`src/rtl/debounce_event_ctrl.sv`:
```
// Multi-channel push-button debouncer with hysteretic stable levels and a
// round-robin serializer that presents press/release events on a valid/ready port.
module debounce_event_ctrl #(
  parameter int unsigned CH       = 4,
  parameter int unsigned N        = 3,
  parameter int unsigned TICK_DIV = 4,
  parameter int unsigned CW       = $clog2(CH)
) (
  input  logic          clk,
  input  logic          rst,
  input  logic [CH-1:0] raw_in,
  output logic [CH-1:0] stable,
  output logic          evt_valid,
  input  logic          evt_ready,
  output logic [CW-1:0] evt_ch,
  output logic          evt_press,
  output logic          ovf
);

  localparam int unsigned PW = (TICK_DIV > 1) ? $clog2(TICK_DIV) : 1;

  logic [PW-1:0] pcnt;
  logic          tick;

  logic [N-1:0]  hist    [CH];
  logic [N-1:0]  hist_nx [CH];
  logic [CH-1:0] stable_nx;
  logic [CH-1:0] post;

  logic [CH-1:0] pend, pend_nx;
  logic [CH-1:0] ptype, ptype_nx;
  logic [CW-1:0] last;
  logic          slot_free;
  logic          gnt;
  logic [CW-1:0] gnt_ch;
  logic          ovf_set;

  assign tick      = (pcnt == PW'(TICK_DIV - 1));
  assign slot_free = !evt_valid || evt_ready;

  always_ff @(posedge clk or posedge rst) begin
    if (rst) begin
      pcnt <= '0;
    end else if (tick) begin
      pcnt <= '0;
    end else begin
      pcnt <= pcnt + 1'b1;
    end
  end

  // Stable level is judged on the history including this tick's sample.
  always_comb begin
    stable_nx = stable;
    post      = '0;
    for (int unsigned i = 0; i < CH; i++) begin
      hist_nx[i] = hist[i];
      if (tick) begin
        hist_nx[i] = {hist[i][N-2:0], raw_in[i]};
        if ((&hist_nx[i]) && !stable[i]) begin
          stable_nx[i] = 1'b1;
          post[i]      = 1'b1;
        end else if (!(|hist_nx[i]) && stable[i]) begin
          stable_nx[i] = 1'b0;
          post[i]      = 1'b1;
        end
      end
    end
  end

  always_comb begin
    int unsigned idx;
    gnt    = 1'b0;
    gnt_ch = '0;
    for (int unsigned k = 1; k <= CH; k++) begin
      idx = (32'(last) + k) % CH;
      if (!gnt && pend[CW'(idx)]) begin
        gnt    = 1'b1;
        gnt_ch = CW'(idx);
      end
    end
    gnt = gnt && slot_free;
  end

  // Clearing the granted bit before posting lets a same-cycle repost survive
  // without counting as an overwrite.
  always_comb begin
    pend_nx  = pend;
    ptype_nx = ptype;
    ovf_set  = 1'b0;
    if (gnt) begin
      pend_nx[gnt_ch] = 1'b0;
    end
    for (int unsigned i = 0; i < CH; i++) begin
      if (post[i]) begin
        if (pend_nx[i]) begin
          ovf_set = 1'b1;
        end
        pend_nx[i]  = 1'b1;
        ptype_nx[i] = stable_nx[i];
      end
    end
  end

  always_ff @(posedge clk or posedge rst) begin
    if (rst) begin
      for (int unsigned i = 0; i < CH; i++) begin
        hist[i] <= '0;
      end
      stable    <= '0;
      pend      <= '0;
      ptype     <= '0;
      evt_valid <= 1'b0;
      evt_ch    <= '0;
      evt_press <= 1'b0;
      ovf       <= 1'b0;
      last      <= CW'(CH - 1);
    end else begin
      for (int unsigned i = 0; i < CH; i++) begin
        hist[i] <= hist_nx[i];
      end
      stable <= stable_nx;
      pend   <= pend_nx;
      ptype  <= ptype_nx;
      ovf    <= ovf | ovf_set;
      if (slot_free) begin
        evt_valid <= gnt;
        if (gnt) begin
          evt_ch    <= gnt_ch;
          evt_press <= ptype[gnt_ch];
          last      <= gnt_ch;
        end
      end
    end
  end

endmodule

```
`config.mk`:
```
export PLATFORM = ihp-sg13g2
export DESIGN_NAME = debounce_event_ctrl
export DESIGN_NICKNAME = d
export VERILOG_FILES = /design/src/rtl/debounce_event_ctrl.sv
export SDC_FILE = /design/constraint.sdc
export NUM_CORES = 1
export LEC_CHECK = 0
export BUFFER_PORTS_ARGS = -buffer_cell sg13g2_buf_2
export CORE_MARGIN = 30
export CORE_UTILIZATION = 37
export CTS_CLUSTER_SIZE = 7
export DETAILED_ROUTE_END_ITERATION = 6
export PLACE_DENSITY_LB_ADDON = 0.12
export SYNTH_ARGS = -nofsm -noshare
export SYNTH_HDL_FRONTEND = slang
export SYNTH_SLANG_ARGS = --single-unit
```
`constraint.sdc`:
```
create_clock -name clk -period 2.09 [get_ports clk]
set_clock_uncertainty 0.1 [all_clocks]
set_input_delay 0.209 -clock clk [delete_from_list [all_inputs] [get_ports clk]]
set_output_delay 0.209 -clock clk [all_outputs]
set_load 0.005 [all_outputs]
```
==> results of run 1 <==
[stage by stage]
step | std cells | area, µm² | hold WS (ns) | utilization [%] | setup slack [ns]
2_1_floorplan | 161 | 2680 | 0.158 | - | 0.876
3_3_place_gp | 179 | 2830 | 0.168 | 40.3 | 0.683
3_5_place_dp | 179 | 2830 | 0.174 | 40.3 | 0.614
4_1_cts | 191 | 2980 | 0.0871 | 42.4 | 0.595
5_1_grt | 191 | 2980 | 0.0809 | 42.4 | 0.479
6_report | 191 | 2980 | 0.0941 | 42.4 | 0.587
[power groups by stage]
stage	combinational (W)	clock, W	sequential, W
after floorplan	0.000302	0	0.000963
after global placement	0.000383	0	0.000974
after detailed placement	0.000382	0	0.000981
after CTS	0.000387	0.000311	0.000973
after global routing	0.000431	0.000333	0.000986
final	0.000384	0.000298	0.000974
[kinds of logic (layout without fill, tap and decap cells)]
logic type                after synthesis  after routing
and+or+nand+nor                        62             62
DFF                                    29             29
xor gates and xnor gates                1              1
AOI/OAI and AO/OA                      49             49
muxes                                   6              6
buffers and inverters                  14             44
[cell usage in the layout, fill, tap and decap left out, drive strengths merged, types with 4 or more instances in the layout]
cell / count
inv: 13
nand2: 9
nor3: 4
a21o: 8
a21oi: 21
a22oi: 6
o21ai: 11
nor2b: 12
and2: 11
dfrbpq: 29
nand3: 6
mux2: 6
buf: 31
nor2: 13
[worst max-delay path, stage by stage (launching register included)]
cell and delay [ns]:
dfrbpq_1 0.27, nand2b_1 0.11, a21o_1 0.14, a221oi_1 0.35, mux2_1 0.25, a221oi_1 0.14
[worst paths after layout]
check	start	to
setup reg to reg	pend[0]	evt_press
max in group asynchronous	rst	evt_ch[0]
hold / removal	evt_ready	evt_valid
setup / recovery	pend[0]	evt_press
min in group asynchronous	rst	pcnt[0]
hold reg to reg	pcnt[0]	pcnt[0]
[flip-flops by register name, indices dropped and copies added (netlist names)]
register   count
evt_ch         2
evt_press      1
evt_valid      1
hist           8
last           2
ovf            1
pcnt           2
pend           4
ptype          4
stable         4
[area by class of cell]
cell class,instances,area (µm²)
clock buffer,9,131
sequential,29,1420
fill,445,4040
clock inverter,3,16.3
inverter,10,54.4
multi-input combinational,118,1170
timing repair buffer,22,189
[per-layer routing]
metal   wire, µm  vias to the layer above  global-route usage (%)
Metal1         -                      643                       -
Metal2      2530                      553                    7.94
Metal3      2010                       29                    5.34
Metal4       105                        0                       0
Metal5         0                        -                       0
==> out/qor.tcl, run 1 <==
set qor(max_slew.worst_pin.slew_ns) 0.418
set qor(post_synth_num_cell_types) 25
set qor(peakVddDrop_mv) 4.74
set qor(whs_path_depth) 3
set qor(place.gp.congestion) 0.486
set qor(yosys_register_bits) 29
set qor(floorplan.rows) 22
set qor(drt_pass1_iterations) 4
set qor(swShare_pct) 25.1
set qor(detail-route-antenna-nets) 0
set qor(nWellTaps) 0
set qor(layout-area-overhead-vs-synth_pct) 11.1
set qor(internal_reg_to_reg_setup_slack_ns) 0.59
set qor(drt_first_iter_violations) 77
set qor(core-area_mm2) 0.00703
set qor(cts_setup_buffers) 0
set qor(final_net_count) 197
set qor(worst_slew_margin_rel_pct) 83.3
set qor(floorplan.initialDensity_pct) 38.2
set qor(required_ns) 2.06
set qor(yosys.area.top_type_share_pct) 52.9
set qor(crit_path_end_kind) {flop}
set qor(root_buffer) {buf_4}
set qor(htree_num_levels) 3
set qor(design.die.area_mm2) 0.0211
set qor(synth_area_leader_cell) {dfrbpq_1}
set qor(mean_cell_area_of_the_mapped_netlist_um2) 16.7
set qor(combinationalPowerShare_pct) 23.2
set qor(setup-tns-final_ns) 0
set qor(routed_wl_um) 4650
set qor(antennaDiodeCount) 0
set qor(postCtsHoldBufs) 0
set qor(die-width_um) 145
set qor(max-clock-path-buffers) 2
set qor(hold_path_class) {in2reg}
set qor(finalHoldViolations) 0
set qor(final_max_slew_viol_count) 0
set qor(endpoint_arrival_time_on_the_critical_path_ns) 1.48
set qor(place_hpwl_um) 3540
set qor(cts_resized) 0
set qor(min_period_over_period_pct) 71.9
set qor(post_synthesis_mux_area_share_pct) 4.12
set qor(outcome) {finished, final reports clean}
set qor(layout-drive-gt1-share_pct) 14.7
set qor(p_sw_w) 0.000416
set qor(via_count) 1225
set qor(setup.worst_path.class) {reg2reg}
set qor(yosys.area_share.simple_pct) 20.3
set qor(reg2regPathDepth) 5
set qor(intPower_w) 0.00124
set qor(cts_tree) {built}
set qor(fmaxAchievable_mhz) 665
set qor(largest_family_of_logic_cells_by_synthesized_area) {simple AND/OR/NAND/NOR gates}
set qor(postSynthNetCount) 168
set qor(p_per_area_mw_per_mm2) 556
set qor(clkLatencyLatePin_ns) 0.22
set qor(sequential_group_share_of_total_power_pct) 58.8
set qor(ys_warn_count) 1
set qor(rsz0062_at_grt) {no}
set qor(postSynth.topFlopCell) {dfrbpq_1}
set qor(post_synth_xor_area_fraction_pct) 0.541
set qor(clock-sinks) 29
set qor(timing.final.crit_period_ns) 1.50
set qor(track_usage_pct) 3.25
set qor(share_of_the_synthesized_area_in_compound_gates_ao_oa_aoi_oai_pct) 18.7
set qor(crit_fanout) 6
set qor(clk_pin_slew_ns) 0.04
set qor(setup_violations) 0
set qor(largest_net_degree_at_the_start_of_global_routing) 9
set qor(fanout_violations) 0
set qor(synth.top_cells.by_area) {dfrbpq_1 53%, a21oi_1 7.1%, a21o_1 3.8%}
set qor(pwr-share-clk_pct) 18.0
set qor(synth-seq-area-share_pct) 52.9
set qor(netlist_area_pre_place_mm2) 0.00268
set qor(port_buffers) 15
set qor(max-cap-violations) 0
set qor(routed_via_density) 6.41
set qor(yosys.cell_count.top_type) {dfrbpq_1}
set qor(postSynthCellCount) 161
set qor(cts_inserted_buffers) 9
set qor(drc) 0
set qor(synthTopCellsByCount) {29 x dfrbpq_1, 21 x a21oi_1, 13 x nor2_1}
set qor(grt_pass1_wl_um) 7780
set qor(power_w) 0.00166
set qor(initial_antenna_violation_count) 0
set qor(via_count_of_the_first_global_routing_pass) 1255
set qor(wl_per_cell_um) 24.3
set qor(global_route.overflow_total) 0
set qor(p_leak_nw) 263
set qor(die_height_um) 145
set qor(cp-start-kind) {flop}
set qor(io-pin-count) 16
(Power assumes the default switching activity.)
==> inputs of run 2 (changes only) <==
--- a/config.mk
+++ b/config.mk
@@ -5,6 +5,7 @@
 export SDC_FILE = /design/constraint.sdc
 export NUM_CORES = 1
 export LEC_CHECK = 0
+export ABC_AREA = 1
 export BUFFER_PORTS_ARGS = -buffer_cell sg13g2_buf_2
 export CORE_MARGIN = 30
 export CORE_UTILIZATION = 37
==> constraint.sdc (replaced) <==
create_clock -name clk -period 1.55 [get_ports clk]
set_clock_uncertainty 0.1 [all_clocks]
set_input_delay 0.155 -clock clk [delete_from_list [all_inputs] [get_ports clk]]
set_output_delay 0.155 -clock clk [all_outputs]
set_load 0.005 [all_outputs]
==> run 2 against run 1 <==
Against the previous run:
- die area increased by 1.3%
- via count decreased by 2.0%
- first-iteration DRC count decreased by 7.8%
- non-clock buffer count decreased by 1
- power increased by 62%
- final cell count increased by 10%
- area after synthesis increased by 2.2%
- critical path type unchanged
- largest power group unchanged
- highest routed layer unchanged
==> out/qor.tcl, run 2 <==
set qor(yosys.area.top_type_share_pct) 51.8
set qor(die-width_um) 146
set qor(via_count) 1201
set qor(reg2regPathDepth) 11
set qor(worst_slew_margin_rel_pct) 87.5
set qor(max-clock-path-buffers) 2
set qor(required_ns) 1.55
set qor(track_usage_pct) 3.08
set qor(io-pin-count) 16
set qor(power_w) 0.00269
set qor(global_route.overflow_total) 0
set qor(place.gp.congestion) 0.491
set qor(antennaDiodeCount) 0
set qor(hold_ws_ns) 0.0402
set qor(pwr-share-clk_pct) 14.8
set qor(sequential_group_share_of_total_power_pct) 50.5
set qor(port_buffers) 15
set qor(cp-start-kind) {flop}
set qor(wl_metal4_um) 146
set qor(synth.top_cells.by_area) {dfrbpq_1 52%, inv_1 6.2%, nand2_1 6.1%}
set qor(final_max_slew_viol_count) 0
set qor(finalHoldViolations) 0
set qor(synthTopCellsByCount) {31 x inv_1, 29 x dfrbpq_1, 23 x nand2_1}
set qor(intPower_w) 0.00186
set qor(setup.worst_path.class) {reg2reg}
set qor(initial_antenna_violation_count) 0
set qor(crit_fanout) 8
set qor(largest_net_degree_at_the_start_of_global_routing) 9
set qor(min_period_over_period_pct) 89.7
set qor(cts_tree) {built}
set qor(final_net_count) 217
set qor(mean_cell_area_of_the_mapped_netlist_um2) 15.3
set qor(routed_via_density) 5.69
set qor(floorplan.initialDensity_pct) 38.6
set qor(ys_warn_count) 1
set qor(layout.cells.most_common_list) {34 x inv_1, 28 x dfrbpq_1, 23 x nand2_1, 15 x nor2_1, 15 x buf_2}
set qor(place_hpwl_um) 3640
set qor(htree_num_levels) 3
set qor(drt_first_iter_violations) 71
set qor(synth-seq-area-share_pct) 51.8
set qor(p_per_area_mw_per_mm2) 888
set qor(hold_path_class) {in2reg}
set qor(dr_wl_metal3_um) 1960
set qor(p_sw_w) 0.000829
set qor(yosys_register_bits) 29
set qor(layout-drive-gt1-share_pct) 22.7
set qor(swShare_pct) 30.9
set qor(rr_startpoint) {last[0]}
set qor(layout.cell_area.non_filler_mm2) 0.00303
set qor(postPlaceCellArea_mm2) 0.00287
set qor(synth_area_leader_cell) {dfrbpq_1}
set qor(nWellTaps) 0
set qor(internal_reg_to_reg_setup_slack_ns) 0.16
set qor(drc) 0
set qor(die_height_um) 146
set qor(most_common_cell_after_layout_fill_and_taps_aside) {inv_1}
set qor(outcome) {finished, final reports clean}
set qor(grt_pass1_wl_um) 7350
set qor(post_synth_num_cell_types) 23
set qor(postSynth.topFlopCell) {dfrbpq_1}
set qor(endpoint_arrival_time_on_the_critical_path_ns) 1.39
set qor(route.layer.metal2.wl_um) 2390
set qor(fanout_violations) 0
set qor(dp_worst_setup_slack_ns) 0.0372
set qor(netlist_area_pre_place_mm2) 0.00274
set qor(fillers) 454
set qor(end_point_of_the_critical_path) {ovf}
set qor(max-cap-violations) 0
set qor(clock-sinks) 29
set qor(via_count_of_the_first_global_routing_pass) 1265
set qor(floorplan.rows) 22
set qor(rsz0062_at_grt) {no}
set qor(regToRegEndpoint) {ovf}
set qor(setup.worst_path.start) {last[0]}
set qor(cts_inserted_buffers) 9
set qor(setup-tns-final_ns) 0
set qor(peakVddDrop_mv) 4.02
set qor(clk_pin_slew_ns) 0.04
set qor(yosys.cell_count.top_type) {inv_1}
set qor(routed_wl_um) 4500
set qor(root_buffer) {buf_4}
set qor(layout-area-overhead-vs-synth_pct) 10.3
set qor(wl_per_cell_um) 21.3
set qor(core-area_mm2) 0.00711
set qor(clkLatencyLatePin_ns) 0.21
set qor(setup_violations) 0
set qor(drt_pass1_iterations) 4
set qor(fmaxAchievable_mhz) 719
set qor(number_of_flip_flops_under_the_largest_register_name) 8
set qor(final.setup.worst_slack_ns) 0.160
set qor(timing.final.crit_period_ns) 1.39
set qor(design.die.area_mm2) 0.0213
set qor(crit_path_end_kind) {flop}
set qor(combinationalPowerShare_pct) 34.8
set qor(registers.top_by_ff_count) {hist}
set qor(postSynthCellCount) 179
set qor(detail-route-antenna-nets) 0
set qor(p_leak_nw) 267
set qor(max_slew.worst_pin.slew_ns) 0.313
set qor(postSynthNetCount) 186
run 2: cell types whose count changed after synthesis, sizes merged, moves of 2 or more:
cell    change
inv        +25
nand2      +22
a21oi      -15
and2       -10
nor2       +10
nor2b       -8
a22oi       -6
mux2        -6
nor4        +6
a221oi      -3
buf         -3
nand3       +3
nand4       +2
run 2: kinds of logic after synthesis:
| group | count (synthesis) | share of synthesized area, % |
|---|---|---|
| buf+inv | 36 | 9.26 |
| compound gates | 24 | 8.86 |
| simple gates | 87 | 28.5 |
| xor+xnor | 3 | 1.59 |
| flops | 29 | 51.8 |
run 2: area by class of cell:
class	count	area (µm²)	area share (%)
Clock buffer	9	131	4.32
Clock inverter	3	16.3	0.540
Inverter	35	209	6.89
Multi-Input combinational cell	114	1070	35.3
Sequential cell	29	1420	47.0
Timing Repair Buffer	21	180	5.94
run 2: layer usage:
metal   vias to the layer above  track usage [%]  part of all wire, %
Metal5                        -                0                    0
Metal4                        0            0.104                  3.2
Metal3                       20             5.21                   44
Metal2                      514             7.23                   53
Metal1                      667                -                    -
run 2: worst min path at each step:
stage / slack [ns] / depth (start not counted) / start / to
after floorplan: 0.16 / 1 / pcnt[1] / pcnt[1]
after global placement: 0.17 / 1 / pcnt[0] / pcnt[0]
after detailed placement: 0.17 / 1 / pcnt[1] / pcnt[1]
after CTS: 0.03 / 3 / raw_in[1] / hist[6]
after global routing: 0.03 / 3 / raw_in[3] / hist[0]
final: 0.04 / 3 / raw_in[3] / hist[0]
run 2: timing repair:
action / CTS / global route
resized for setup: 0 / 1
hold endpoints to repair: 0 / 0
setup endpoints to repair: 0 / 2
setup buffers: 0 / 1
hold buffers: 0 / 0
run 2: stage by stage:
step | std cells | util [%]
after floorplan | 179 | -
after global placement | 198 | 40.4
after detailed placement | 198 | 40.4
after CTS | 210 | 42.5
after global routing | 211 | 42.6
final | 211 | 42.6
run 2: power by group through the flow:
| stage | combinational (W) | sequential, W | clock (W) |
|---|---|---|---|
| final | 0.000934 | 0.00136 | 0.000397 |
| after global routing | 0.00107 | 0.00137 | 0.000441 |
| after CTS | 0.000939 | 0.00136 | 0.000410 |
| after detailed placement | 0.000936 | 0.00137 | 0 |
| after global placement | 0.000924 | 0.00136 | 0 |
| after floorplan | 0.000785 | 0.00133 | 0 |
run 2: worst max-delay path, cell delays in order (launching register included):
cell and delay (ns):
dfrbpq_2 0.27, inv_8 0.05, nor2_2 0.06, nor2_2 0.05
nand2_2 0.04, nand2_2 0.06, o21ai_1 0.20, nand3_1 0.17
nor2_2 0.09, nor3_1 0.05, nor2_1 0.07, nand2_1 0.06
==> inputs of run 3 (changes only) <==
--- a/config.mk
+++ b/config.mk
@@ -11,6 +11,7 @@
 export CORE_UTILIZATION = 37
 export CTS_CLUSTER_SIZE = 7
 export DETAILED_ROUTE_END_ITERATION = 6
+export GPL_TIMING_DRIVEN = 0
 export PLACE_DENSITY_LB_ADDON = 0.12
 export SYNTH_ARGS = -nofsm -noshare
 export SYNTH_HDL_FRONTEND = slang
==> run 3 against run 2 <==
Against the previous run:
- setup slack lost 0.013 ns
- power up 2.9%
- first-iteration DRC count shrank 30%
- clock power about the same
- non-clock buffer count up 2
- wire length is 8.1% higher
- final area up 2.6%
- flip-flop and latch count unchanged
- global-route usage is 0.18 points higher
- critical path depth rose by 2
- critical path type unchanged
==> out/qor.tcl, run 3 (synthesis results as in run 2) <==
set qor(max_stage_delay_ns) 0.22
set qor(grt_pass1_wl_um) 7700
set qor(layout-drive-gt1-share_pct) 24.4
set qor(swShare_pct) 31.0
set qor(critical-path-top-cell-by-count) {nand2_1}
set qor(multi_input_area_mm2) 0.00109
set qor(initial_antenna_violation_count) 0
set qor(drc) 0
set qor(required_ns) 1.56
set qor(p_per_area_mw_per_mm2) 890
set qor(most_common_cell_after_layout_fill_and_taps_aside) {inv_1}
set qor(peakVddDrop_mv) 8.30
set qor(antennaDiodeCount) 0
set qor(floorplan.rows) 22
set qor(hold_path_class) {in2reg}
set qor(reg2regPathDepth) 13
set qor(track_usage_pct) 3.26
set qor(whs_path_depth) 3
set qor(outcome) {finished, final reports clean}
set qor(via_count) 1233
set qor(die-width_um) 146
set qor(clock-sinks) 29
set qor(fillers) 456
set qor(registers.top_by_ff_count) {hist}
set qor(layout_utilization_pct) 43.7
set qor(root_buffer) {buf_4}
set qor(clkLatencyLatePin_ns) 0.22
set qor(setup-tns-final_ns) 0
set qor(intPower_w) 0.00191
set qor(rr_startpoint) {last[0]}
set qor(postCtsHoldBufs) 0
set qor(place_hpwl_um) 3880
set qor(largest_net_degree_at_the_start_of_global_routing) 9
set qor(nWellTaps) 0
set qor(fmaxAchievable_mhz) 713
set qor(cp_slowest_cell) {dfrbpq_1}
set qor(number_of_flip_flops_under_the_largest_register_name) 8
set qor(setup.worst_path.class) {reg2reg}
set qor(regArea_mm2) 0.00142
set qor(floorplan.initialDensity_pct) 38.6
set qor(cts_tree) {built}
set qor(max-cap-violations) 0
set qor(worst_hold_startpoint) {raw_in[3]}
set qor(routed_wl_um) 4860
set qor(timing.final.crit_period_ns) 1.40
set qor(die_height_um) 146
set qor(layout.cells.most_common_list) {34 x inv_1, 29 x dfrbpq_1, 22 x nand2_1, 16 x buf_2, 15 x nor2_1}
set qor(setup_violations) 0
set qor(combinationalPowerShare_pct) 37.3
set qor(detail-route-antenna-nets) 0
set qor(design.die.area_mm2) 0.0213
set qor(drt_pass1_iterations) 4
set qor(max_slew.worst_pin.slew_ns) 0.301
set qor(min_delay_worst_endpoint) {hist[0]}
set qor(crit_path_end_kind) {flop}
set qor(htree_num_levels) 3
set qor(internal_reg_to_reg_setup_slack_ns) 0.15
set qor(cell_breakdown_of_the_critical_path) {buf_16 -> inv_8 -> nand2_1 -> nand2_2 -> nor2_2 -> inv_1 -> nand3_1 -> nor2b_2 -> inv_2 -> nor3_2 -> nor3_1 -> nor2_1 -> nand2_1}
set qor(fanout_violations) 0
set qor(wl_per_cell_um) 22.8
set qor(place.gp.congestion) 0.492
set qor(clk_pin_slew_ns) 0.04
set qor(dr_wl_metal3_um) 2020
set qor(cp-start-kind) {flop}
set qor(route.layer.metal2.wl_um) 2720
set qor(port_buffers) 15
set qor(sequential_group_share_of_total_power_pct) 48.2
set qor(p_leak_nw) 261
set qor(layout-area-overhead-vs-synth_pct) 13.2
set qor(regToRegEndpoint) {ovf}
set qor(wl_metal4_um) 127
set qor(drt_first_iter_violations) 50
set qor(final_net_count) 219
set qor(routed_via_density) 5.79
set qor(min_period_over_period_pct) 90.5
set qor(io-pin-count) 16
set qor(top_layer_used) {Metal4}
set qor(p_sw_w) 0.000856
set qor(crit_fanout) 8
set qor(global_route.overflow_total) 0
set qor(finalHoldViolations) 0
set qor(via_count_of_the_first_global_routing_pass) 1262
set qor(core-area_mm2) 0.00711
set qor(cts_inserted_buffers) 9
set qor(final_max_slew_viol_count) 0
set qor(pwr-share-clk_pct) 14.5
set qor(max-clock-path-buffers) 2
set qor(worst_slew_margin_rel_pct) 88.0
set qor(rsz0062_at_grt) {no}
set qor(endpoint_arrival_time_on_the_critical_path_ns) 1.41
run 3: cell count changes in the layout (fill, tap and decap cells not counted), sizes merged:
| cell | change |
|---|---|
| buf | +2 |
run 3: final cells by class:
| class | count | area share [%] |
|---|---|---|
| Clock inverter | 3 | 0.526 |
| Buffer | 1 | 1.46 |
| Timing Repair Buffer | 22 | 6.08 |
| Multi-Input combinational cell | 114 | 35.2 |
| Inverter | 35 | 6.72 |
| Clock buffer | 9 | 4.21 |
| Sequential cell | 29 | 45.8 |
run 3: through the flow:
| step | hold WS [ns] | instance area (µm²) | setup WS [ns] | cells | power [W] |
|---|---|---|---|---|---|
| floorplan | 0.158 | 2740 | 0.286 | 179 | 0.00211 |
| global placement | 0.168 | 2880 | 0.111 | 194 | 0.00233 |
| detailed placement | 0.173 | 2920 | 0.0912 | 200 | 0.00236 |
| CTS | 0.0281 | 3070 | 0.0756 | 212 | 0.00277 |
| global route | 0.0377 | 3100 | 0.000150 | 213 | 0.00295 |
| finish | 0.0364 | 3100 | 0.147 | 213 | 0.00276 |
run 3: worst max path at each step:
stage | start | end | cells after the start
detailed placement | pcnt[0] | ovf | 9
global placement | last[0] | ovf | 12
floorplan | last[0] | ovf | 12
CTS | pcnt[0] | ovf | 9
global route | pcnt[0] | ovf | 9
finish | last[0] | ovf | 13
run 3: metal layers:
metal   up-vias  global-route usage [%]
Metal5        -                       0
Metal4        0                  0.0418
Metal3       32                    5.14
Metal2      537                    8.21
Metal1      664                       -
run 3: timing repair:
action	CTS	global route
endpoints found under the setup margin	0	1
gates resized for setup	0	3
setup buffers	0	1
run 3: power by group through the flow:
stage / registers, W / clock network [W] / logic [W]
after floorplan: 0.00133 / 0 / 0.000785
after global placement: 0.00134 / 0 / 0.000987
after detailed placement: 0.00134 / 0 / 0.00101
after CTS: 0.00133 / 0.000416 / 0.00102
after global routing: 0.00135 / 0.000441 / 0.00116
final: 0.00133 / 0.000400 / 0.00103
run 3: worst max-delay path: cells and delay by family (launching register included):
kind,cells,cell delay [ns]
and+or+nand+nor,9,0.74
buffers and inverters,4,0.24
DFF,1,0.22
